==> config.mk <==
export PLATFORM = ihp-sg13g2
export DESIGN_NAME = uart_frame_rx
export DESIGN_NICKNAME = d
export VERILOG_FILES = /design/src/rtl/uart_frame_rx.sv
export SDC_FILE = /design/constraint.sdc
export NUM_CORES = 1
export LEC_CHECK = 0
export BUFFER_PORTS_ARGS = -buffer_cell sg13g2_buf_2
export CAP_MARGIN = 20
export CORE_UTILIZATION = 40
export CTS_CLUSTER_SIZE = 7
export DETAILED_ROUTE_END_ITERATION = 10
export SLEW_MARGIN = 10
export SYNTH_ARGS = -nofsm -noshare
export SYNTH_HDL_FRONTEND = slang
export SYNTH_SLANG_ARGS = --single-unit
==> constraint.sdc <==
create_clock -name clk -period 2.85 [get_ports clk]
set_clock_uncertainty 0.05 [all_clocks]
set_input_delay 0.4275 -clock clk [delete_from_list [all_inputs] [get_ports clk]]
set_output_delay 0.4275 -clock clk [all_outputs]
set_load 0.01 [all_outputs]
==> src/rtl/uart_frame_rx.sv <==
// Frame receiver for the UART byte stream: delimits SOF/LEN/payload/CHK packets,
// buffers the payload and replays it downstream only after the checksum matches.
module uart_frame_rx #(
    parameter int                    DATA_WIDTH     = 8,
    parameter int                    MAX_PAYLOAD    = 16,
    parameter logic [DATA_WIDTH-1:0] SOF_BYTE       = 8'hA5,
    parameter int                    TIMEOUT_CYCLES = 12000,
    parameter int                    LEN_W          = $clog2(MAX_PAYLOAD + 1)
) (
    input  logic                  clk,
    input  logic                  rst_n,
    input  logic [DATA_WIDTH-1:0] in_data,
    input  logic                  in_valid,
    output logic                  in_ready,
    output logic [DATA_WIDTH-1:0] out_data,
    output logic                  out_valid,
    input  logic                  out_ready,
    output logic                  out_last,
    output logic [LEN_W-1:0]      out_len,
    output logic                  frame_ok,
    output logic                  err_len,
    output logic                  err_chk,
    output logic                  err_timeout
);
    localparam int IDX_W = (MAX_PAYLOAD > 1) ? $clog2(MAX_PAYLOAD) : 1;
    localparam int TMR_W = (TIMEOUT_CYCLES > 1) ? $clog2(TIMEOUT_CYCLES) : 1;
    localparam logic [TMR_W-1:0]      TMR_LAST = TMR_W'(TIMEOUT_CYCLES - 1);
    localparam logic [DATA_WIDTH-1:0] LEN_MAX  = DATA_WIDTH'(MAX_PAYLOAD);
    localparam logic [LEN_W-1:0]      LEN_ONE  = LEN_W'(1);

    typedef enum logic [2:0] {
        S_HUNT    = 3'd0,
        S_LEN     = 3'd1,
        S_PAYLOAD = 3'd2,
        S_CHK     = 3'd3,
        S_DRAIN   = 3'd4
    } state_t;

    function automatic logic [DATA_WIDTH-1:0] chk_update(
        input logic [DATA_WIDTH-1:0] acc,
        input logic [DATA_WIDTH-1:0] b
    );
        return acc ^ b;
    endfunction

    state_t                  state_r, state_nxt_s;
    logic                    in_ready_r;
    logic                    accept_s, in_frame_s, timeout_s;
    logic                    len_bad_s, len_good_s, pay_wr_s, chk_ok_s, chk_bad_s;
    logic                    drain_hs_s, drain_end_s;
    logic [LEN_W-1:0]        len_r, idx_r, idx_inc_s;
    logic [DATA_WIDTH-1:0]   chk_r;
    logic [TMR_W-1:0]        tmr_r;
    logic [DATA_WIDTH-1:0]   buf_r [MAX_PAYLOAD];
    logic [DATA_WIDTH-1:0]   out_data_r;
    logic                    out_valid_r, out_last_r;
    logic [LEN_W-1:0]        out_len_r;
    logic                    frame_ok_r, err_len_r, err_chk_r, err_timeout_r;

    // in_ready is forced low while reset is held, independent of the stored state
    assign in_ready    = rst_n & in_ready_r;
    assign accept_s    = in_valid & in_ready;
    assign idx_inc_s   = idx_r + LEN_ONE;
    assign drain_hs_s  = out_valid_r & out_ready;

    assign out_data    = out_data_r;
    assign out_valid   = out_valid_r;
    assign out_last    = out_last_r;
    assign out_len     = out_len_r;
    assign frame_ok    = frame_ok_r;
    assign err_len     = err_len_r;
    assign err_chk     = err_chk_r;
    assign err_timeout = err_timeout_r;

    // Next-state and per-cycle event strobes
    always_comb begin
        state_nxt_s = state_r;
        len_bad_s   = 1'b0;
        len_good_s  = 1'b0;
        pay_wr_s    = 1'b0;
        chk_ok_s    = 1'b0;
        chk_bad_s   = 1'b0;
        drain_end_s = 1'b0;
        in_frame_s  = (state_r == S_LEN) || (state_r == S_PAYLOAD) || (state_r == S_CHK);
        timeout_s   = in_frame_s && !accept_s && (tmr_r == TMR_LAST);
        case (state_r)
            S_HUNT: begin
                if (accept_s && (in_data == SOF_BYTE)) state_nxt_s = S_LEN;
                else                                   state_nxt_s = S_HUNT;
            end
            S_LEN: begin
                if (accept_s) begin
                    if ((in_data == {DATA_WIDTH{1'b0}}) || (in_data > LEN_MAX)) begin
                        len_bad_s   = 1'b1;
                        state_nxt_s = S_HUNT;
                    end else begin
                        len_good_s  = 1'b1;
                        state_nxt_s = S_PAYLOAD;
                    end
                end else if (timeout_s) begin
                    state_nxt_s = S_HUNT;
                end else begin
                    state_nxt_s = S_LEN;
                end
            end
            S_PAYLOAD: begin
                if (accept_s) begin
                    pay_wr_s = 1'b1;
                    if (idx_r == (len_r - LEN_ONE)) state_nxt_s = S_CHK;
                    else                            state_nxt_s = S_PAYLOAD;
                end else if (timeout_s) begin
                    state_nxt_s = S_HUNT;
                end else begin
                    state_nxt_s = S_PAYLOAD;
                end
            end
            S_CHK: begin
                if (accept_s) begin
                    if (in_data == chk_r) begin
                        chk_ok_s    = 1'b1;
                        state_nxt_s = S_DRAIN;
                    end else begin
                        chk_bad_s   = 1'b1;
                        state_nxt_s = S_HUNT;
                    end
                end else if (timeout_s) begin
                    state_nxt_s = S_HUNT;
                end else begin
                    state_nxt_s = S_CHK;
                end
            end
            S_DRAIN: begin
                if (drain_hs_s && out_last_r) begin
                    drain_end_s = 1'b1;
                    state_nxt_s = S_HUNT;
                end else begin
                    state_nxt_s = S_DRAIN;
                end
            end
            default: state_nxt_s = S_HUNT;
        endcase
    end

    // State register
    always_ff @(posedge clk) begin
        if (!rst_n) state_r <= S_HUNT;
        else        state_r <= state_nxt_s;
    end

    // Frame bookkeeping: length, index, running checksum, inter-byte timer
    always_ff @(posedge clk) begin
        if (!rst_n) begin
            in_ready_r <= 1'b1;
            len_r      <= {LEN_W{1'b0}};
            idx_r      <= {LEN_W{1'b0}};
            chk_r      <= {DATA_WIDTH{1'b0}};
            tmr_r      <= {TMR_W{1'b0}};
        end else begin
            in_ready_r <= (state_nxt_s != S_DRAIN);
            if (accept_s || timeout_s || !in_frame_s) tmr_r <= {TMR_W{1'b0}};
            else                                      tmr_r <= tmr_r + TMR_W'(1);
            if (len_good_s) begin
                len_r <= LEN_W'(in_data);
                chk_r <= in_data;
                idx_r <= {LEN_W{1'b0}};
            end else if (pay_wr_s) begin
                chk_r <= chk_update(chk_r, in_data);
                // idx parks on len-1 rather than wrapping
                if (idx_r != (len_r - LEN_ONE)) idx_r <= idx_inc_s;
            end else if (chk_ok_s) begin
                idx_r <= {LEN_W{1'b0}};
            end else if (drain_hs_s && !drain_end_s) begin
                idx_r <= idx_inc_s;
            end
        end
    end

    // Payload buffer; contents only matter between a write and its drain
    always_ff @(posedge clk) begin
        if (pay_wr_s) buf_r[idx_r[IDX_W-1:0]] <= in_data;
    end

    // Registered output stream and status pulses
    always_ff @(posedge clk) begin
        if (!rst_n) begin
            out_data_r    <= {DATA_WIDTH{1'b0}};
            out_valid_r   <= 1'b0;
            out_last_r    <= 1'b0;
            out_len_r     <= {LEN_W{1'b0}};
            frame_ok_r    <= 1'b0;
            err_len_r     <= 1'b0;
            err_chk_r     <= 1'b0;
            err_timeout_r <= 1'b0;
        end else begin
            frame_ok_r    <= chk_ok_s;
            err_len_r     <= len_bad_s;
            err_chk_r     <= chk_bad_s;
            err_timeout_r <= timeout_s;
            if (chk_ok_s) begin
                out_valid_r <= 1'b1;
                out_data_r  <= buf_r[0];
                out_last_r  <= (len_r == LEN_ONE);
                out_len_r   <= len_r;
            end else if (drain_end_s) begin
                out_valid_r <= 1'b0;
                out_last_r  <= 1'b0;
            end else if (drain_hs_s) begin
                out_data_r  <= buf_r[idx_inc_s[IDX_W-1:0]];
                out_last_r  <= (idx_inc_s == (len_r - LEN_ONE));
            end
        end
    end
endmodule

==> results.ini <==
[placed_design]
dp_slack_ns = 0.693
dp.final_hpwl_um = 21200
dpl_cell_area_sq_um = 17900
placed_cells = 966
place_congestion = 0.475
io_buffer_count = 31

[clock_network]
number_of_buffers_inserted_by_hold_repair_at_cts = 0
cts_tree = built
clock_latency_at_the_later_pin_of_the_worst_skew_pair_ns = 0.37
post_cts.repair.setup_buffers = 0
cts-buffers-inserted = 49
cts_num_sinks = 183
cts_buffer_depth = 3
h-tree-depth = 5
cts_root_buffer = buf_8
cts_repair_resize_count = 0
worst_setup_hold_path_clk_slew_ns = 0.03

[synth]
synth.top_cell.area_share_pct = 53.8
ys_types = 37
ys_top_cells_by_area = dfrbpq_1, mux2_1, mux4_1
postSynthAreaPerCell_sq_um = 21.9
postSynthRegisterBits = 183
sequential_area_share_after_synthesis_pct = 53.8
syn-cell-area_sq_um = 16700
synth-warning-count = 1
dominantRegCellSynth = dfrbpq_1
synth_largest_area_cell = dfrbpq_1
post_synth_inst_count = 763

[critical_path]
worst-endpoint-required_ns = 3.05
crit_path_end_kind = flop
worst-setup-path-type = reg -> reg
worstSetupStartpointType = flop
data_arrival_time_of_the_critical_path_ns = 2.06
worstReg2RegStart = idx_r[0]$_SDFFE_PP0P_
reg2reg_depth = 8
worst-path-max-fanout = 8
regToRegEndpoint = out_data[3]$_SDFFE_PN0P_
reg2reg_slack_ns = 0.99

[global_routing]
global_route.usage.total_pct = 6.79
grt_max_degree = 17
grt_antenna_before_repair = 0
first_global_vias = 6515
grt_overflow = 0
wire_length_of_the_first_global_routing_pass_um = 44800

[power]
p_leak_nw = 1440
p_switching_uw = 878
internal_power_mw = 5.16
seq_power_share_pct = 57.5
pwr_density_cell_nw_per_um2 = 310
p_comb_share_pct = 1.3
vdd.ir_drop.worst_mv = 5.18
p_clk_share_pct = 41.1
power.share.switching_pct = 14.5

[sta]
rsz0062_at_grt = no
timing_worst_slew_pin_value_ns = 0.505
final_min_period_over_clock_period_pct = 65.4
fin_setup_tns_ns = 0
worst_slack_ns = 0.987
maxClockFrequency_ghz = 0.537
fin_crit_ns = 1.86
drv_fanout = 1
timing_hold_violations_final = 0
report.final.slew_viol_count = 0
slew_headroom_pct = 79.9
setup_viol_count_final = 0

[cells_and_area]
layout-drive-gt1-share_pct = 9.38
nNetsFinal = 1029
seqCellArea_sq_um = 8960
finalInstanceArea_sq_um = 19500
multiInputGateArea_sq_um = 6830
finalNonFillerCells = 1024
area_delta_synth_final_pct = 16.9
nFillCells = 2288
antenna_cells_inserted = 0

[job]
maxCapViolations = 0

[routing]
viasPerCell = 5.92
remaining_drc_errors = 0
via_count = 6067
dr.pass1.iters = 4
remaining_antenna_violation_count = 0
first_iter_violations = 300
wirelength_um = 28800
avgRoutedWirePerCell_um = 28.1

[min_path]
beginning_of_the_worst_hold_path = buf_r[0][2]$_DFFE_PP_
whs_path_depth = 2
hold_path_class = reg -> reg
sink_of_the_worst_hold_path = out_data[2]$_SDFFE_PN0P_

[floorplanning]
fp.dieW_um = 239
std_cell_rows = 53
top_level_i_o_count = 32
dieArea_sq_um = 57200
coreArea_sq_um = 40800
initial_utilization_pct = 40.9
floorplan.die.height_um = 239
tapcell.inserted = 0

[outcome]
run_status = finished, violations left
violations_in_the_final_reports = fanout limit

[cell families after synthesis]
| family | share of synthesized area [%] |
|---|---|
| XOR/XNOR | 3.05 |
| flip-flops | 53.8 |
| buffers and inverters | 5.27 |
| AND/OR/NAND/NOR | 10.5 |
| AO/OA/AOI/OAI | 4.64 |
| other | 0.0435 |
| multiplexers | 22.7 |
[flip-flops by register name (all words and copies together) (netlist names)]
signal	cells
err_timeout	1
in_ready_r	1
state_r	3
tmr_r	14
len_r	5
err_chk	1
idx_r	5
err_len	1
out_data	8
out_len	5
frame_ok	1
chk_r	8
out_valid	1
out_last	1
buf_r	128
[cells in the final DEF, fill, tap and decap left out, types with 29 or more instances in the layout]
cell type and instances:
a21oi_1 30, buf_1 61, tiehi 183, mux2_1 150, o21ai_1 29, dfrbpq_1 183, buf_8 33, nand2_1 49
nor2_1 46, buf_2 33
[Yosys cell counts (6+ instances only)]
| cell | count |
|---|---|
| nand2b_1 | 20 |
| o21ai_1 | 29 |
| a21o_1 | 6 |
| nand3_1 | 20 |
| xnor2_1 | 24 |
| buf_4 | 12 |
| a221oi_1 | 6 |
| dfrbpq_1 | 183 |
| nor3_1 | 12 |
| inv_1 | 12 |
| nor2_1 | 46 |
| mux2_1 | 150 |
| a21oi_1 | 30 |
| buf_1 | 33 |
| xor2_1 | 11 |
| nand2_1 | 49 |
| buf_2 | 19 |
| a22oi_1 | 7 |
| and2_1 | 11 |
| nand4_1 | 6 |
| nor4_1 | 12 |
| buf_8 | 9 |
| mux4_1 | 27 |
[power groups by stage]
stage / Sequential [mW] / Clock, mW / Combinational (mW)
after floorplan: 3.51 / 0 / 0.0510
after global placement: 3.51 / 0 / 0.0782
after detailed placement: 3.51 / 0 / 0.0783
after CTS: 3.47 / 2.51 / 0.0787
after global routing: 3.47 / 2.62 / 0.0940
final: 3.48 / 2.49 / 0.0814
[worst max path at each step]
stage | from | endpoint | slack (ns)
floorplan | in_valid | buf_r[11][0]$_DFFE_PP_ | 1.28
detailed placement | in_data[1] | out_data[6]$_SDFFE_PN0P_ | 0.69
global route | idx_r[1]$_SDFFE_PP0P_ | out_data[5]$_SDFFE_PN0P_ | 0.85
global placement | rst_n | buf_r[15][4]$_DFFE_PP_ | 0.75
CTS | idx_r[0]$_SDFFE_PP0P_ | out_data[3]$_SDFFE_PN0P_ | 0.99
finish | idx_r[0]$_SDFFE_PP0P_ | out_data[3]$_SDFFE_PN0P_ | 0.99
[per-stage QoR]
stage / total power, mW / hold WS (ns) / util [%]
floorplan: 3.56 / 0.222 / -
global placement: 3.58 / 0.237 / 44.0
detailed placement: 3.58 / 0.244 / 44.0
CTS: 6.06 / 0.225 / 47.8
global route: 6.19 / 0.222 / 47.8
finish: 6.04 / 0.250 / 47.8
[layout make-up]
type / count / share of cell area, %
clock buffers: 49 / 7.72
clock inverters: 9 / 0.251
inverters: 14 / 0.409
repair buffers: 94 / 3.81
flip-flops and latches: 183 / 46.0
tie cells: 183 / 6.81
multi-input cells: 492 / 35.0
[metal layers]
metal	vias up	wire (um)	share of wire, %	track usage, %
Metal4	0	840	2.9	0
Metal5	-	0	0	0
Metal2	2783	14800	51	16.9
Metal1	3189	-	-	-
Metal3	95	13100	46	10.9
[worst max-delay path, cell delays in order (launching register included)]
cell      delay (ns)
dfrbpq_1        0.28
buf_2           0.17
buf_1           0.18
buf_1           0.29
mux4_1          0.33
mux2_1          0.20
mux2_1          0.14
nand2_1         0.04
a21oi_1         0.06
Note: power is estimated with default switching activity, not from simulation.
